===== config.mk =====
export PLATFORM = asap7
export DESIGN_NAME = instr_fetch_unit
export DESIGN_NICKNAME = d
export VERILOG_FILES = /design/src/rtl/instr_fetch_unit.sv
export SDC_FILE = /design/constraint.sdc
export NUM_CORES = 1
export LEC_CHECK = 0
export BUFFER_PORTS_ARGS = -buffer_cell BUFx2_ASAP7_75t_R
export CAP_MARGIN = 20
export CORE_MARGIN = 1
export CORE_UTILIZATION = 35
export CORNER = TC
export DETAILED_ROUTE_END_ITERATION = 16
export GPL_ROUTABILITY_DRIVEN = 1
export PLACE_DENSITY_LB_ADDON = 0.3
export SLEW_MARGIN = 20
export SYNTH_ARGS = -nofsm -noshare
export SYNTH_HDL_FRONTEND = slang
export SYNTH_SLANG_ARGS = --single-unit

===== constraint.sdc =====
# times in ps, capacitances in fF
create_clock -name clk -period 580 [get_ports clk]
set_input_delay 145 -clock clk [delete_from_list [all_inputs] [get_ports clk]]
set_output_delay 145 -clock clk [all_outputs]
set_load 5 [all_outputs]

===== src/rtl/instr_fetch_unit.sv =====
// -----------------------------------------------------------------------------
// instr_fetch_unit
//
// Purpose:
//   The fetch stage of the toy RV32I core. It sits between the PC controller
//   and decode. It latches the current PC, reads the instruction word from
//   instruction memory over a req/ack handshake, and presents the word to
//   decode on a valid/ready pair. It pulses pc_advance when decode accepts an
//   instruction, so the PC moves only when an instruction is consumed.
//
// Handshakes:
//   imem_req/imem_ack : imem_req is raised with a stable imem_addr. It stays
//                       high until the first cycle in which imem_ack=1, or
//                       until the ack timeout expires. It is never withdrawn
//                       early, not even on flush. imem_rdata is sampled only
//                       in a cycle with imem_ack=1. imem_ack is ignored
//                       outside REQ/WAIT.
//   inst_valid/inst_ready : inst, inst_pc and fetch_fault are valid while
//                       inst_valid=1. They are held stable until decode
//                       accepts with inst_ready=1. inst_ready is ignored
//                       while inst_valid=0.
//
// Ports:
//   clk         in   1     clock, all state updates on posedge
//   rst         in   1     synchronous, active-high reset
//   pc          in   XLEN  current PC from the PC controller
//   flush       in   1     discard the in-flight or held fetch
//   imem_req    out  1     memory read request
//   imem_addr   out  XLEN  memory read address
//   imem_ack    in   1     imem_rdata is valid this cycle
//   imem_rdata  in   XLEN  instruction word from memory
//   inst        out  XLEN  fetched instruction (NOP_INSN when not valid/faulted)
//   inst_pc     out  XLEN  PC of inst
//   inst_valid  out  1     inst/inst_pc/fetch_fault valid for decode
//   inst_ready  in   1     decode accepts inst this cycle
//   fetch_fault out  1     misaligned PC or memory ack timeout
//   pc_advance  out  1     combinational accept pulse to the PC controller
//   fsm_state   out  2     debug view of the FSM state (0 IDLE, 1 REQ, 2 WAIT, 3 VALID)
// -----------------------------------------------------------------------------
module instr_fetch_unit #(
  parameter int                XLEN        = 32,
  parameter int                ACK_TIMEOUT = 15,
  parameter logic [XLEN-1:0]   NOP_INSN    = 32'h0000_0013
) (
  input  logic            clk,
  input  logic            rst,
  input  logic [XLEN-1:0] pc,
  input  logic            flush,
  output logic            imem_req,
  output logic [XLEN-1:0] imem_addr,
  input  logic            imem_ack,
  input  logic [XLEN-1:0] imem_rdata,
  output logic [XLEN-1:0] inst,
  output logic [XLEN-1:0] inst_pc,
  output logic            inst_valid,
  input  logic            inst_ready,
  output logic            fetch_fault,
  output logic            pc_advance,
  output logic [1:0]      fsm_state
);

  typedef enum logic [1:0] {
    S_IDLE  = 2'd0,
    S_REQ   = 2'd1,
    S_WAIT  = 2'd2,
    S_VALID = 2'd3
  } state_t;

  // The counter must be able to hold ACK_TIMEOUT. When the timeout is
  // disabled it is a free-running counter whose value is never used.
  localparam int CNT_W = (ACK_TIMEOUT < 2) ? 1 : $clog2(ACK_TIMEOUT + 1);
  localparam logic [CNT_W-1:0] TIMEOUT_VAL = CNT_W'(ACK_TIMEOUT);

  state_t            state_q;
  logic              req_q;
  logic [XLEN-1:0]   addr_q;
  logic [XLEN-1:0]   inst_q;
  logic [XLEN-1:0]   inst_pc_q;
  logic              valid_q;
  logic              fault_q;
  logic              drop_q;
  logic [CNT_W-1:0]  cnt_q;

  logic [CNT_W-1:0]  cnt_d;
  logic              drop_d;
  logic              timeout_hit;

  // cnt_d is the number of WAIT cycles including the current one. A timeout
  // therefore fires in the ACK_TIMEOUT-th WAIT cycle, and the fault becomes
  // visible right after that cycle.
  always_comb begin
    cnt_d       = cnt_q + CNT_W'(1);
    drop_d      = drop_q | flush;
    timeout_hit = (ACK_TIMEOUT != 0) && (cnt_d == TIMEOUT_VAL);
  end

  always_ff @(posedge clk) begin
    if (rst) begin
      state_q   <= S_IDLE;
      req_q     <= 1'b0;
      addr_q    <= '0;
      inst_q    <= NOP_INSN;
      inst_pc_q <= '0;
      valid_q   <= 1'b0;
      fault_q   <= 1'b0;
      drop_q    <= 1'b0;
      cnt_q     <= '0;
    end else begin
      case (state_q)
        S_IDLE: begin
          // flush has no effect here: pc already carries any redirect target.
          addr_q    <= pc;
          inst_pc_q <= pc;
          drop_q    <= 1'b0;
          cnt_q     <= '0;
          if (pc[1:0] != 2'b00) begin
            // A misaligned PC is reported without touching memory.
            inst_q  <= NOP_INSN;
            fault_q <= 1'b1;
            valid_q <= 1'b1;
            state_q <= S_VALID;
          end else begin
            req_q   <= 1'b1;
            state_q <= S_REQ;
          end
        end

        S_REQ, S_WAIT: begin
          if (imem_ack) begin
            req_q  <= 1'b0;
            cnt_q  <= '0;
            drop_q <= 1'b0;
            if (drop_d) begin
              // A flush arrived during this fetch, so the returned word is stale.
              state_q <= S_IDLE;
            end else begin
              inst_q  <= imem_rdata;
              fault_q <= 1'b0;
              valid_q <= 1'b1;
              state_q <= S_VALID;
            end
          end else if ((state_q == S_WAIT) && timeout_hit) begin
            req_q  <= 1'b0;
            cnt_q  <= '0;
            drop_q <= 1'b0;
            if (drop_d) begin
              state_q <= S_IDLE;
            end else begin
              inst_q  <= NOP_INSN;
              fault_q <= 1'b1;
              valid_q <= 1'b1;
              state_q <= S_VALID;
            end
          end else begin
            // The request stays asserted. A flush only marks the result for discard.
            drop_q  <= drop_d;
            state_q <= S_WAIT;
            if (state_q == S_WAIT) begin
              cnt_q <= cnt_d;
            end
          end
        end

        S_VALID: begin
          // If flush and inst_ready are both high, flush wins. The exit path
          // is the same for both; only pc_advance tells them apart.
          if (flush || inst_ready) begin
            valid_q <= 1'b0;
            fault_q <= 1'b0;
            inst_q  <= NOP_INSN;
            state_q <= S_IDLE;
          end
        end

        default: begin
          state_q <= S_IDLE;
        end
      endcase
    end
  end

  assign imem_req    = req_q;
  assign imem_addr   = addr_q;
  assign inst        = inst_q;
  assign inst_pc     = inst_pc_q;
  assign inst_valid  = valid_q;
  assign fetch_fault = fault_q;
  assign fsm_state   = state_q;

  // valid_q is only ever set in VALID, so this pulse needs no state decode.
  assign pc_advance  = valid_q & inst_ready & ~flush;

endmodule


==> results of run 1 <==
## cells in the mapped netlist
| cell | number |
|---|---|
| INVx1_ASAP7_75t_R | 76 |
| DFFHQNx1_ASAP7_75t_R | 74 |
| OA211x2_ASAP7_75t_R | 64 |
| BUFx2_ASAP7_75t_R | 50 |
| NAND2x1_ASAP7_75t_R | 39 |
| AND2x2_ASAP7_75t_R | 32 |
| AO21x2_ASAP7_75t_R | 26 |
| OA21x2_ASAP7_75t_R | 10 |
| NOR2x1_ASAP7_75t_R | 8 |
| AO21x1_ASAP7_75t_R | 7 |
| BUFx3_ASAP7_75t_R | 6 |
| OR3x1_ASAP7_75t_R | 6 |
| AND3x1_ASAP7_75t_R | 4 |
| OR4x1_ASAP7_75t_R | 4 |
| BUFx4f_ASAP7_75t_R | 3 |
| OAI21x1_ASAP7_75t_R | 3 |
| AOI211x1_ASAP7_75t_R | 2 |
| BUFx6f_ASAP7_75t_R | 2 |
| AND5x1_ASAP7_75t_R | 1 |
| AO32x1_ASAP7_75t_R | 1 |
| AOI21x1_ASAP7_75t_R | 1 |
| INVx5_ASAP7_75t_R | 1 |
| NAND2x2_ASAP7_75t_R | 1 |
| NOR2x2_ASAP7_75t_R | 1 |
| OR2x2_ASAP7_75t_R | 1 |
| XOR2x1_ASAP7_75t_R | 1 |
## flip-flops by register name, indices dropped and copies added (netlist names)
signal	count
cnt_q	4
drop_q	1
fetch_fault	1
fsm_state	2
imem_req	1
inst	32
inst_pc	32
inst_valid	1
## through the flow
step | power [uW] | std cells | area, um2 | utilization | hold slack (ps)
floorplan | 412 | 424 | 51.4 | - | 56.4
global placement | 447 | 624 | 61.8 | 0.432 | 60.0
detailed placement | 448 | 624 | 61.8 | 0.432 | 60.5
CTS | 552 | 640 | 63.7 | 0.445 | 60.6
global route | 568 | 640 | 63.7 | 0.445 | 61.5
finish | 548 | 640 | 63.7 | 0.445 | 59.5
## power groups by stage
stage | Combinational [uW] | Sequential [uW] | Clock [uW]
after floorplan | 203 | 209 | 0
after global placement | 234 | 213 | 0
after detailed placement | 235 | 213 | 0
after CTS | 236 | 206 | 110
after global routing | 245 | 208 | 116
final | 234 | 206 | 108
## layer usage
| layer | up-vias | GRT usage | wire, um |
|---|---|---|---|
| M7 | - | 0 | 0 |
| M6 | 0 | 0 | 0 |
| M5 | 0 | 0.0332 | 61 |
| M4 | 68 | 0.0449 | 189 |
| M3 | 275 | 0.115 | 440 |
| M2 | 1973 | 0.154 | 443 |
| M1 | 1585 | - | - |
## path summary, 6_finish.rpt
| kind | slack [ps] | depth (start not counted) | endpoint |
|---|---|---|---|
| setup / recovery | 107 | 5 | inst_valid$_SDFFE_PP0P_ |
| setup reg to reg | 107 | 5 | inst_valid$_SDFFE_PP0P_ |
| hold / removal | 59 | 1 | imem_req$_SDFFE_PP0P_ |
| hold reg to reg | 59 | 1 | imem_req$_SDFFE_PP0P_ |
## critical path: cells and delay by family (launching register included)
family	cells	cell delay, ps
simple gates	2	132
compound gates	2	164
xor+xnor	1	54
flops	1	95
## area by class of cell
class                           count  area share
Sequential cell                    74       0.339
Multi-Input combinational cell    212       0.338
Timing Repair Buffer              173       0.199
Inverter                           77      0.0540
Tap cell                           88      0.0403
Clock buffer                       13      0.0261
Clock inverter                      3     0.00343
## cell families after synthesis
group                  share of synthesized area
AND/OR/NAND/NOR                            0.169
AO/OA/AOI/OAI                              0.247
buffers and inverters                      0.160
flip-flops                                 0.420
XOR/XNOR                                 0.00341
==> flow_results.xml, run 1 <==
<?xml version="1.0" encoding="UTF-8"?>
<metrics>
  <group name="clocking">
    <metric name="worstSkewPairLatency" unit="ps">63</metric>
    <metric name="post_cts.repair.setup_buffers" unit="">0</metric>
    <metric name="hold_buffers" unit="">0</metric>
    <metric name="cts_max_level" unit="">3</metric>
    <metric name="clock-sinks" unit="">74</metric>
    <metric name="tritoncts.num_buffers" unit="">9</metric>
    <metric name="cts.path.max_buffers" unit="">2</metric>
    <metric name="tritoncts" unit="">done</metric>
    <metric name="ctsRootBufferMaster" unit="">BUFx4_ASAP7_75t_R</metric>
    <metric name="postCtsResizedCells" unit="">0</metric>
    <metric name="clkSlewWorstSetupHoldPaths" unit="ps">23</metric>
  </group>
  <group name="synthesis">
    <metric name="synth_top_cell_area_share" unit="">0.420</metric>
    <metric name="synth_cell_type_count" unit="">26</metric>
    <metric name="syn_inst" unit="">424</metric>
    <metric name="syn_avg_cell_area" unit="um2">0.121</metric>
    <metric name="synth_nets" unit="">493</metric>
    <metric name="synth.ff_latch_count" unit="">74</metric>
    <metric name="yosys-top-cells-area" unit="">DFFHQNx1_ASAP7_75t_R, OA211x2_ASAP7_75t_R, BUFx2_ASAP7_75t_R, NAND2x1_ASAP7_75t_R, INVx1_ASAP7_75t_R</metric>
    <metric name="synth.largest_area_cell" unit="">DFFHQNx1_ASAP7_75t_R</metric>
    <metric name="synth-warning-count" unit="">1</metric>
    <metric name="share_of_synthesized_area_occupied_by_flip_flops_and_latches" unit="">0.420</metric>
    <metric name="synth.cell_area" unit="um2">51.4</metric>
  </group>
  <group name="final_layout">
    <metric name="final_cell_mix" unit="">BUFx2_ASAP7_75t_R, INVx1_ASAP7_75t_R, DFFHQNx1_ASAP7_75t_R, OA211x2_ASAP7_75t_R, NAND2x1_ASAP7_75t_R</metric>
    <metric name="flow.area_growth_from_synthesis" unit="%">24.0</metric>
    <metric name="multi_input_area" unit="um2">21.5</metric>
    <metric name="layout-drive-gt1-share" unit="">0.591</metric>
    <metric name="layout.nets" unit="">616</metric>
    <metric name="final-seq-area" unit="um2">21.6</metric>
    <metric name="num-fill-cells" unit="">752</metric>
    <metric name="antenna-diode-count" unit="">0</metric>
    <metric name="final_common_cell" unit="">BUFx2_ASAP7_75t_R</metric>
  </group>
  <group name="worst_hold_path">
    <metric name="hold_path_class" unit="">flip-flop to flip-flop</metric>
    <metric name="worst_min_path_start" unit="">imem_req$_SDFFE_PP0P_</metric>
  </group>
  <group name="place">
    <metric name="pre_cts_ws" unit="ps">88.0</metric>
    <metric name="dp.final_hpwl" unit="um">813</metric>
    <metric name="port-buffer-count" unit="">170</metric>
    <metric name="finalWeightedCongestion" unit="">0.560</metric>
  </group>
  <group name="detailed_routing">
    <metric name="drc_errors" unit="">0</metric>
    <metric name="via_count" unit="">3901</metric>
    <metric name="wl" unit="um">1130</metric>
    <metric name="detailedRoute.firstIterationViolations" unit="">89</metric>
    <metric name="routedWlPerCell" unit="um">1.77</metric>
    <metric name="antenna_left" unit="">0</metric>
    <metric name="drt_first_pass_iters" unit="">3</metric>
    <metric name="drt-vias-per-instance" unit="">6.10</metric>
  </group>
  <group name="pwr">
    <metric name="combinational_fraction_of_design_power" unit="">0.427</metric>
    <metric name="irDropWorstVdd" unit="mV">1.79</metric>
    <metric name="static-leakage-power" unit="uW">0.0604</metric>
    <metric name="power.share.switching" unit="">0.397</metric>
    <metric name="clkPwrFrac" unit="">0.197</metric>
    <metric name="share_seq_of_total_power" unit="">0.376</metric>
    <metric name="p_int" unit="uW">331</metric>
    <metric name="cellPowerDensity" unit="mW/mm2">8610</metric>
    <metric name="total_switching_power" unit="uW">218</metric>
  </group>
  <group name="floorplan">
    <metric name="design.die.area" unit="um2">199</metric>
    <metric name="std_cell_rows" unit="">44</metric>
    <metric name="initial_core_util" unit="">0.359</metric>
    <metric name="die_boundary_height" unit="um">14.1</metric>
    <metric name="io-pin-count" unit="">171</metric>
    <metric name="die_x" unit="um">14.1</metric>
    <metric name="floorplan.core_area" unit="um2">143</metric>
  </group>
  <group name="setup_path">
    <metric name="worst_setup_path_end_kind" unit="">flip-flop</metric>
    <metric name="crit_path_start" unit="">fsm_state[1]$_SDFFE_PP0P_</metric>
    <metric name="arrival" unit="ps">530</metric>
    <metric name="crit_fanout" unit="">36</metric>
    <metric name="critPathSlowestCell" unit="">NOR2x2_ASAP7_75t_R</metric>
    <metric name="worst_setup_path_start_kind" unit="">flip-flop</metric>
    <metric name="critical_path.cell_chain" unit="">XOR2x1, NAND2x2, OAI21x1, NOR2x2, OA211x2</metric>
    <metric name="worst-setup-path-type" unit="">flip-flop to flip-flop</metric>
    <metric name="rr_startpoint" unit="">fsm_state[1]$_SDFFE_PP0P_</metric>
    <metric name="cp.required" unit="ps">637</metric>
    <metric name="timing.critical_path.slowest_cell_delay" unit="ps">114</metric>
  </group>
  <group name="status">
    <metric name="run_status" unit="">finished, final reports clean</metric>
  </group>
  <group name="sta">
    <metric name="setup_slack" unit="ps">107</metric>
    <metric name="setup_total_neg_slack" unit="ps">0</metric>
    <metric name="skew_final" unit="ps">3.45</metric>
    <metric name="slew-limit-headroom" unit="">0.252</metric>
    <metric name="grt_setup_unrepaired" unit="">false</metric>
    <metric name="worst_slew_pin_slew" unit="ps">239</metric>
    <metric name="fin_crit_sh" unit="">0.815</metric>
    <metric name="report.final.setup_viol" unit="">0</metric>
    <metric name="finalHoldViolCount" unit="">0</metric>
    <metric name="max_slew_violation_count" unit="">0</metric>
    <metric name="timing.final.crit_period" unit="ps">473</metric>
    <metric name="fmax" unit="MHz">2120</metric>
  </group>
  <group name="grt">
    <metric name="pin_count_of_the_biggest_net_entering_global_routing" unit="">71</metric>
    <metric name="global_route.usage.total" unit="">0.0697</metric>
    <metric name="first_global_vias" unit="">3910</metric>
    <metric name="global_route.overflow_total" unit="">0</metric>
    <metric name="grt_first_pass_wirelength" unit="um">1790</metric>
  </group>
  <group name="run">
    <metric name="drv.max_cap_violation_count" unit="">0</metric>
  </group>
</metrics>
Note: power is estimated with default switching activity, not from simulation.
==> run 2: changes to the inputs <==
==> constraint.sdc (replaced) <==
# times in ps, capacitances in fF
create_clock -name clk -period 462 [get_ports clk]
set_input_delay 115.5 -clock clk [delete_from_list [all_inputs] [get_ports clk]]
set_output_delay 115.5 -clock clk [all_outputs]
set_load 5 [all_outputs]
==> run 2 against run 1 <==
Critical path depth is 1 higher. Flip-flop and latch count stayed put. Final cell count is 0.31% higher. Register-to-register slack worse by 14 ps. Hold slack better by 0.61 ps. Non-clock buffer count is 2 higher. Maximum frequency is 28% higher.
==> flow_results.xml, run 2 (synthesis gave the netlist of run 1 again) <==
<?xml version="1.0" encoding="UTF-8"?>
<metrics>
  <group name="setup_path">
    <metric name="timing.critical_path.slowest_cell_delay" unit="ps">96</metric>
    <metric name="worst_setup_path_end_kind" unit="">flip-flop</metric>
    <metric name="worst_setup_path_start_kind" unit="">flip-flop</metric>
    <metric name="rr_endpoint" unit="">inst[3]$_SDFFE_PP0P_</metric>
    <metric name="worst-r2r-setup-slack" unit="ps">93</metric>
    <metric name="length_in_cells_of_the_worst_reg_to_reg_path" unit="">6</metric>
    <metric name="cp.required" unit="ps">520</metric>
    <metric name="arrival" unit="ps">427</metric>
    <metric name="rr_startpoint" unit="">fsm_state[1]$_SDFFE_PP0P_</metric>
    <metric name="critical_path.cell_chain" unit="">XOR2x1, OAI21x1, NAND2x1, BUFx3, NOR2x2, AO21x2</metric>
    <metric name="worst-setup-path-type" unit="">flip-flop to flip-flop</metric>
    <metric name="crit_fanout" unit="">34</metric>
    <metric name="critPathSlowestCell" unit="">DFFHQNx1_ASAP7_75t_R</metric>
  </group>
  <group name="clocking">
    <metric name="cts.path.max_buffers" unit="">2</metric>
    <metric name="clock-sinks" unit="">74</metric>
    <metric name="tritoncts.num_buffers" unit="">9</metric>
    <metric name="hold_buffers" unit="">0</metric>
    <metric name="ctsRootBufferMaster" unit="">BUFx4_ASAP7_75t_R</metric>
    <metric name="cts_max_level" unit="">3</metric>
    <metric name="clkSlewWorstSetupHoldPaths" unit="ps">24</metric>
    <metric name="postCtsResizedCells" unit="">0</metric>
    <metric name="tritoncts" unit="">done</metric>
    <metric name="post_cts.repair.setup_buffers" unit="">0</metric>
    <metric name="worstSkewPairLatency" unit="ps">63</metric>
  </group>
  <group name="detailed_routing">
    <metric name="drc_errors" unit="">0</metric>
    <metric name="via_count" unit="">3969</metric>
    <metric name="antenna_left" unit="">0</metric>
    <metric name="routedWlPerCell" unit="um">1.76</metric>
    <metric name="wl" unit="um">1130</metric>
    <metric name="drt_first_pass_iters" unit="">4</metric>
    <metric name="drt-vias-per-instance" unit="">6.18</metric>
    <metric name="detailedRoute.firstIterationViolations" unit="">135</metric>
  </group>
  <group name="worst_hold_path">
    <metric name="worst_min_path_start" unit="">imem_req$_SDFFE_PP0P_</metric>
    <metric name="worstHoldPathCells" unit="">1</metric>
    <metric name="hold-path-endpoint" unit="">imem_req$_SDFFE_PP0P_</metric>
    <metric name="hold_path_class" unit="">flip-flop to flip-flop</metric>
  </group>
  <group name="floorplan">
    <metric name="die_x" unit="um">14.1</metric>
    <metric name="std_cell_rows" unit="">44</metric>
    <metric name="initial_core_util" unit="">0.359</metric>
    <metric name="design.die.area" unit="um2">199</metric>
    <metric name="floorplan.core_area" unit="um2">143</metric>
    <metric name="die_boundary_height" unit="um">14.1</metric>
    <metric name="io-pin-count" unit="">171</metric>
  </group>
  <group name="pwr">
    <metric name="cellPowerDensity" unit="mW/mm2">10800</metric>
    <metric name="irDropWorstVdd" unit="mV">2.52</metric>
    <metric name="static-leakage-power" unit="uW">0.0605</metric>
    <metric name="post-layout-total-power" unit="uW">686</metric>
  </group>
  <group name="grt">
    <metric name="global_route.overflow_total" unit="">0</metric>
    <metric name="pin_count_of_the_biggest_net_entering_global_routing" unit="">67</metric>
    <metric name="grt_first_pass_wirelength" unit="um">1730</metric>
    <metric name="first_global_vias" unit="">3786</metric>
    <metric name="global_route.usage.total" unit="">0.0681</metric>
  </group>
  <group name="sta">
    <metric name="worst_slew_pin_slew" unit="ps">219</metric>
    <metric name="grt_setup_unrepaired" unit="">false</metric>
    <metric name="finalHoldViolCount" unit="">0</metric>
    <metric name="slew-limit-headroom" unit="">0.317</metric>
    <metric name="fin_hold_ws" unit="ps">60.1</metric>
    <metric name="report.final.setup_viol" unit="">0</metric>
    <metric name="skew_final" unit="ps">3.89</metric>
    <metric name="fmax" unit="MHz">2710</metric>
    <metric name="max_slew_violation_count" unit="">0</metric>
    <metric name="timing.final.crit_period" unit="ps">369</metric>
    <metric name="fin_crit_sh" unit="">0.799</metric>
    <metric name="setup_total_neg_slack" unit="ps">0</metric>
  </group>
  <group name="final_layout">
    <metric name="flow.area_growth_from_synthesis" unit="%">24.2</metric>
    <metric name="layout-drive-gt1-share" unit="">0.592</metric>
    <metric name="final_common_cell" unit="">BUFx2_ASAP7_75t_R</metric>
    <metric name="antenna-diode-count" unit="">0</metric>
    <metric name="final_cell_utilization_of_the_core" unit="">0.446</metric>
    <metric name="final_cell_mix" unit="">BUFx2_ASAP7_75t_R, INVx1_ASAP7_75t_R, DFFHQNx1_ASAP7_75t_R, OA211x2_ASAP7_75t_R, NAND2x1_ASAP7_75t_R</metric>
    <metric name="num-fill-cells" unit="">706</metric>
    <metric name="fin_cells" unit="">642</metric>
    <metric name="layout.nets" unit="">618</metric>
  </group>
  <group name="status">
    <metric name="run_status" unit="">finished, final reports clean</metric>
  </group>
  <group name="place">
    <metric name="port-buffer-count" unit="">170</metric>
    <metric name="dp.final_hpwl" unit="um">816</metric>
    <metric name="place_inst" unit="">626</metric>
    <metric name="finalWeightedCongestion" unit="">0.546</metric>
  </group>
  <group name="run">
    <metric name="drv.max_cap_violation_count" unit="">0</metric>
  </group>
</metrics>
run 2: cell count changes in the layout (fill, tap and decap cells not counted):
cell                delta
BUFx2_ASAP7_75t_R      +1
BUFx10_ASAP7_75t_R     +2
BUFx3_ASAP7_75t_R      +2
INVx3_ASAP7_75t_R      -3
BUFx24_ASAP7_75t_R     -1
BUFx4f_ASAP7_75t_R     +1
run 2: report_power, final:
| group | leakage [uW] | switching (uW) | internal (uW) |
|---|---|---|---|
| registers | 0.0165 | 20.4 | 239 |
| clock network | 0.00223 | 63.5 | 69.0 |
| logic | 0.0418 | 186 | 108 |
run 2: cell type report:
class | instances | area (um2) | share of cell area
timing repair buffer | 175 | 12.8 | 0.201
sequential | 74 | 21.6 | 0.338
inverter | 77 | 3.44 | 0.0539
clock buffer | 16 | 1.82 | 0.0286
multi-input combinational | 212 | 21.5 | 0.338
tap | 88 | 2.57 | 0.0402
run 2: worst max-delay path, delay by kind of cell, from the launching register on:
kind	cells	cell delay [ps]
compound gates	2	69
simple gates	2	84
flops	1	96
xor+xnor	1	54
buf+inv	1	45
run 2: routing by layer:
| metal | track usage | vias up | wire (um) | share of wire |
|---|---|---|---|---|
| M3 | 0.110 | 286 | 437 | 0.39 |
| M4 | 0.0471 | 70 | 186 | 0.16 |
| M7 | 0 | - | 0 | 0 |
| M5 | 0.0332 | 0 | 65 | 0.058 |
| M6 | 0 | 0 | 0 | 0 |
| M2 | 0.149 | 2025 | 438 | 0.39 |
| M1 | - | 1588 | - | - |
run 2: worst max path at each step:
stage	startpoint	to	slack, ps
after floorplan	rst	inst[0]$_SDFFE_PP1P_	150
after global placement	rst	inst[0]$_SDFFE_PP1P_	85
after detailed placement	rst	inst[0]$_SDFFE_PP1P_	85
after CTS	fsm_state[1]$_SDFFE_PP0P_	inst_valid$_SDFFE_PP0P_	89
after global routing	fsm_state[1]$_SDFFE_PP0P_	inst[3]$_SDFFE_PP0P_	75
final	fsm_state[1]$_SDFFE_PP0P_	inst[3]$_SDFFE_PP0P_	93
run 2: stage by stage:
stage	instance area (um2)	setup slack (ps)
after floorplan	51.4	150
after global placement	62.0	85.2
after detailed placement	62.0	84.8
after CTS	63.8	89.1
after global routing	63.8	74.7
final	63.8	92.8
==> run 3: changes to the inputs <==
==> constraint.sdc (replaced) <==
# times in ps, capacitances in fF
create_clock -name clk -period 380 [get_ports clk]
set_input_delay 95 -clock clk [delete_from_list [all_inputs] [get_ports clk]]
set_output_delay 95 -clock clk [all_outputs]
set_load 5 [all_outputs]
==> run 3 against run 2 <==
Final area hardly changed. Hold slack worse by 8.3 ps. Maximum frequency up 15%. Power rose by 20%. Final cell count up 0.16%. Utilization about the same. Largest cell class unchanged. Sequential share of layout area about the same. Die area did not move.
==> flow_results.xml, run 3 (synthesis gave the netlist of run 1 again) <==
<?xml version="1.0" encoding="UTF-8"?>
<metrics>
  <group name="worst_hold_path">
    <metric name="worstHoldPathCells" unit="">2</metric>
    <metric name="hold_path_class" unit="">input pin to flip-flop</metric>
    <metric name="worst_min_path_start" unit="">rst</metric>
    <metric name="hold-path-endpoint" unit="">cnt_q[1]$_SDFFE_PP0P_</metric>
  </group>
  <group name="detailed_routing">
    <metric name="antenna_left" unit="">0</metric>
    <metric name="routedWlPerCell" unit="um">1.76</metric>
    <metric name="via_count" unit="">3946</metric>
    <metric name="m3WireLength" unit="um">436</metric>
    <metric name="drt-vias-per-instance" unit="">6.14</metric>
    <metric name="drc_errors" unit="">0</metric>
    <metric name="drt_first_pass_iters" unit="">2</metric>
    <metric name="wl_m2" unit="um">451</metric>
    <metric name="wl" unit="um">1130</metric>
    <metric name="highest_layer" unit="">M5</metric>
    <metric name="routed-wl-m4" unit="um">176</metric>
    <metric name="detailedRoute.firstIterationViolations" unit="">60</metric>
  </group>
  <group name="sta">
    <metric name="fmax" unit="MHz">3120</metric>
    <metric name="report.final.setup_viol" unit="">0</metric>
    <metric name="fin_crit_sh" unit="">0.844</metric>
    <metric name="setup_total_neg_slack" unit="ps">0</metric>
    <metric name="skew_final" unit="ps">3.88</metric>
    <metric name="worst_slew_pin_slew" unit="ps">204</metric>
    <metric name="timing.final.crit_period" unit="ps">321</metric>
    <metric name="slew-limit-headroom" unit="">0.362</metric>
    <metric name="finalHoldViolCount" unit="">0</metric>
    <metric name="max_slew_violation_count" unit="">0</metric>
    <metric name="grt_setup_unrepaired" unit="">false</metric>
  </group>
  <group name="run">
    <metric name="drv.max_cap_violation_count" unit="">0</metric>
  </group>
  <group name="setup_path">
    <metric name="worst-setup-path-type" unit="">flip-flop to flip-flop</metric>
    <metric name="worst_setup_path_end_kind" unit="">flip-flop</metric>
    <metric name="crit_path_start" unit="">fsm_state[0]$_SDFFE_PP0P_</metric>
    <metric name="crit_fanout" unit="">32</metric>
    <metric name="rr_startpoint" unit="">fsm_state[0]$_SDFFE_PP0P_</metric>
    <metric name="length_in_cells_of_the_worst_reg_to_reg_path" unit="">6</metric>
    <metric name="cp.required" unit="ps">430</metric>
    <metric name="worst_setup_path_start_kind" unit="">flip-flop</metric>
    <metric name="rr_endpoint" unit="">inst[5]$_SDFFE_PP0P_</metric>
    <metric name="worst-r2r-setup-slack" unit="ps">59</metric>
    <metric name="arrival" unit="ps">371</metric>
  </group>
  <group name="floorplan">
    <metric name="die_boundary_height" unit="um">14.1</metric>
    <metric name="die_x" unit="um">14.1</metric>
    <metric name="std_cell_rows" unit="">44</metric>
    <metric name="initial_core_util" unit="">0.359</metric>
    <metric name="design.die.area" unit="um2">199</metric>
    <metric name="io-pin-count" unit="">171</metric>
    <metric name="floorplan.core_area" unit="um2">143</metric>
  </group>
  <group name="clocking">
    <metric name="hold_buffers" unit="">0</metric>
    <metric name="clkSlewWorstSetupHoldPaths" unit="ps">23</metric>
    <metric name="worstSkewPairLatency" unit="ps">63</metric>
    <metric name="tritoncts" unit="">done</metric>
    <metric name="clock-sinks" unit="">74</metric>
    <metric name="cts.path.max_buffers" unit="">2</metric>
    <metric name="postCtsResizedCells" unit="">0</metric>
    <metric name="cts_max_level" unit="">3</metric>
    <metric name="post_cts.repair.setup_buffers" unit="">0</metric>
    <metric name="ctsRootBufferMaster" unit="">BUFx4_ASAP7_75t_R</metric>
    <metric name="tritoncts.num_buffers" unit="">9</metric>
  </group>
  <group name="final_layout">
    <metric name="num-fill-cells" unit="">718</metric>
    <metric name="final-seq-area" unit="um2">21.6</metric>
    <metric name="final_cell_area" unit="um2">63.8</metric>
    <metric name="layout-drive-gt1-share" unit="">0.593</metric>
    <metric name="antenna-diode-count" unit="">0</metric>
    <metric name="final_cell_mix" unit="">BUFx2_ASAP7_75t_R, INVx1_ASAP7_75t_R, DFFHQNx1_ASAP7_75t_R, OA211x2_ASAP7_75t_R, NAND2x1_ASAP7_75t_R</metric>
    <metric name="multi_input_area" unit="um2">21.5</metric>
    <metric name="flow.area_growth_from_synthesis" unit="%">24.1</metric>
    <metric name="final_common_cell" unit="">BUFx2_ASAP7_75t_R</metric>
    <metric name="layout.nets" unit="">619</metric>
    <metric name="final_cell_utilization_of_the_core" unit="">0.446</metric>
  </group>
  <group name="place">
    <metric name="port-buffer-count" unit="">170</metric>
    <metric name="finalWeightedCongestion" unit="">0.542</metric>
    <metric name="dp.final_hpwl" unit="um">809</metric>
    <metric name="placed_area" unit="um2">62.1</metric>
  </group>
  <group name="grt">
    <metric name="global_route.overflow_total" unit="">0</metric>
    <metric name="pin_count_of_the_biggest_net_entering_global_routing" unit="">71</metric>
    <metric name="grt_first_pass_wirelength" unit="um">1780</metric>
    <metric name="first_global_vias" unit="">3862</metric>
    <metric name="global_route.usage.total" unit="">0.0690</metric>
  </group>
  <group name="pwr">
    <metric name="irDropWorstVdd" unit="mV">2.69</metric>
    <metric name="static-leakage-power" unit="uW">0.0605</metric>
    <metric name="cellPowerDensity" unit="mW/mm2">12900</metric>
    <metric name="post-layout-total-power" unit="uW">823</metric>
  </group>
  <group name="status">
    <metric name="run_status" unit="">finished, final reports clean</metric>
  </group>
</metrics>
==> run 3: changes by cell type in the layout (fill, tap and decap cells not counted) <==
cell / change
BUFx10_ASAP7_75t_R: -1
BUFx2_ASAP7_75t_R: +1
BUFx4f_ASAP7_75t_R: -1
BUFx6f_ASAP7_75t_R: +1
INVx3_ASAP7_75t_R: +1
==> run 3: final cells by class <==
cell class / instances / area share
inverter: 77 / 0.0540
sequential: 74 / 0.338
timing repair buffer: 176 / 0.204
tap: 88 / 0.0402
multi-input combinational: 212 / 0.338
clock inverter: 1 / 0.00114
clock buffer: 15 / 0.0247
==> run 3: through the flow <==
stage / worst slack [ps] / std cells / hold slack [ps]
floorplan: 88.2 / 424 / 56.4
finish: 59.4 / 643 / 51.7
CTS: 65.8 / 643 / 51.1
global route: 52.1 / 643 / 48.5
global placement: 66.8 / 627 / 59.7
detailed placement: 64.0 / 627 / 59.7
==> run 3: worst max-delay path by stage <==
| stage | end |
|---|---|
| after floorplan | inst[0]$_SDFFE_PP1P_ |
| after global routing | inst[15]$_SDFFE_PP0P_ |
| after detailed placement | inst[5]$_SDFFE_PP0P_ |
| after global placement | inst[3]$_SDFFE_PP0P_ |
| after CTS | inst[5]$_SDFFE_PP0P_ |
| final | inst[5]$_SDFFE_PP0P_ |
==> run 3: critical path: stages, from the launching register on <==
cell and delay [ps]:
DFFHQNx1_ASAP7_75t_R 87, XOR2x1_ASAP7_75t_R 51, OAI21x1_ASAP7_75t_R 21, NAND2x1_ASAP7_75t_R 28, BUFx3_ASAP7_75t_R 47, OA211x2_ASAP7_75t_R 42, AO21x2_ASAP7_75t_R 17
==> run 3: per-layer routing <==
layer,vias to the layer above,global-route usage
M1,1591,-
M2,2005,0.150
M3,281,0.115
M4,69,0.0447
M5,0,0.0332
M6,0,0
M7,-,0
==> run 3: power by group <==
part           switching [uW]  leakage [uW]  internal, uW  total (uW)
clock                    77.3       0.00194          71.8         149
sequential               23.2        0.0165           290         313
combinational             229        0.0420           132         361
total                     329        0.0605           494         823
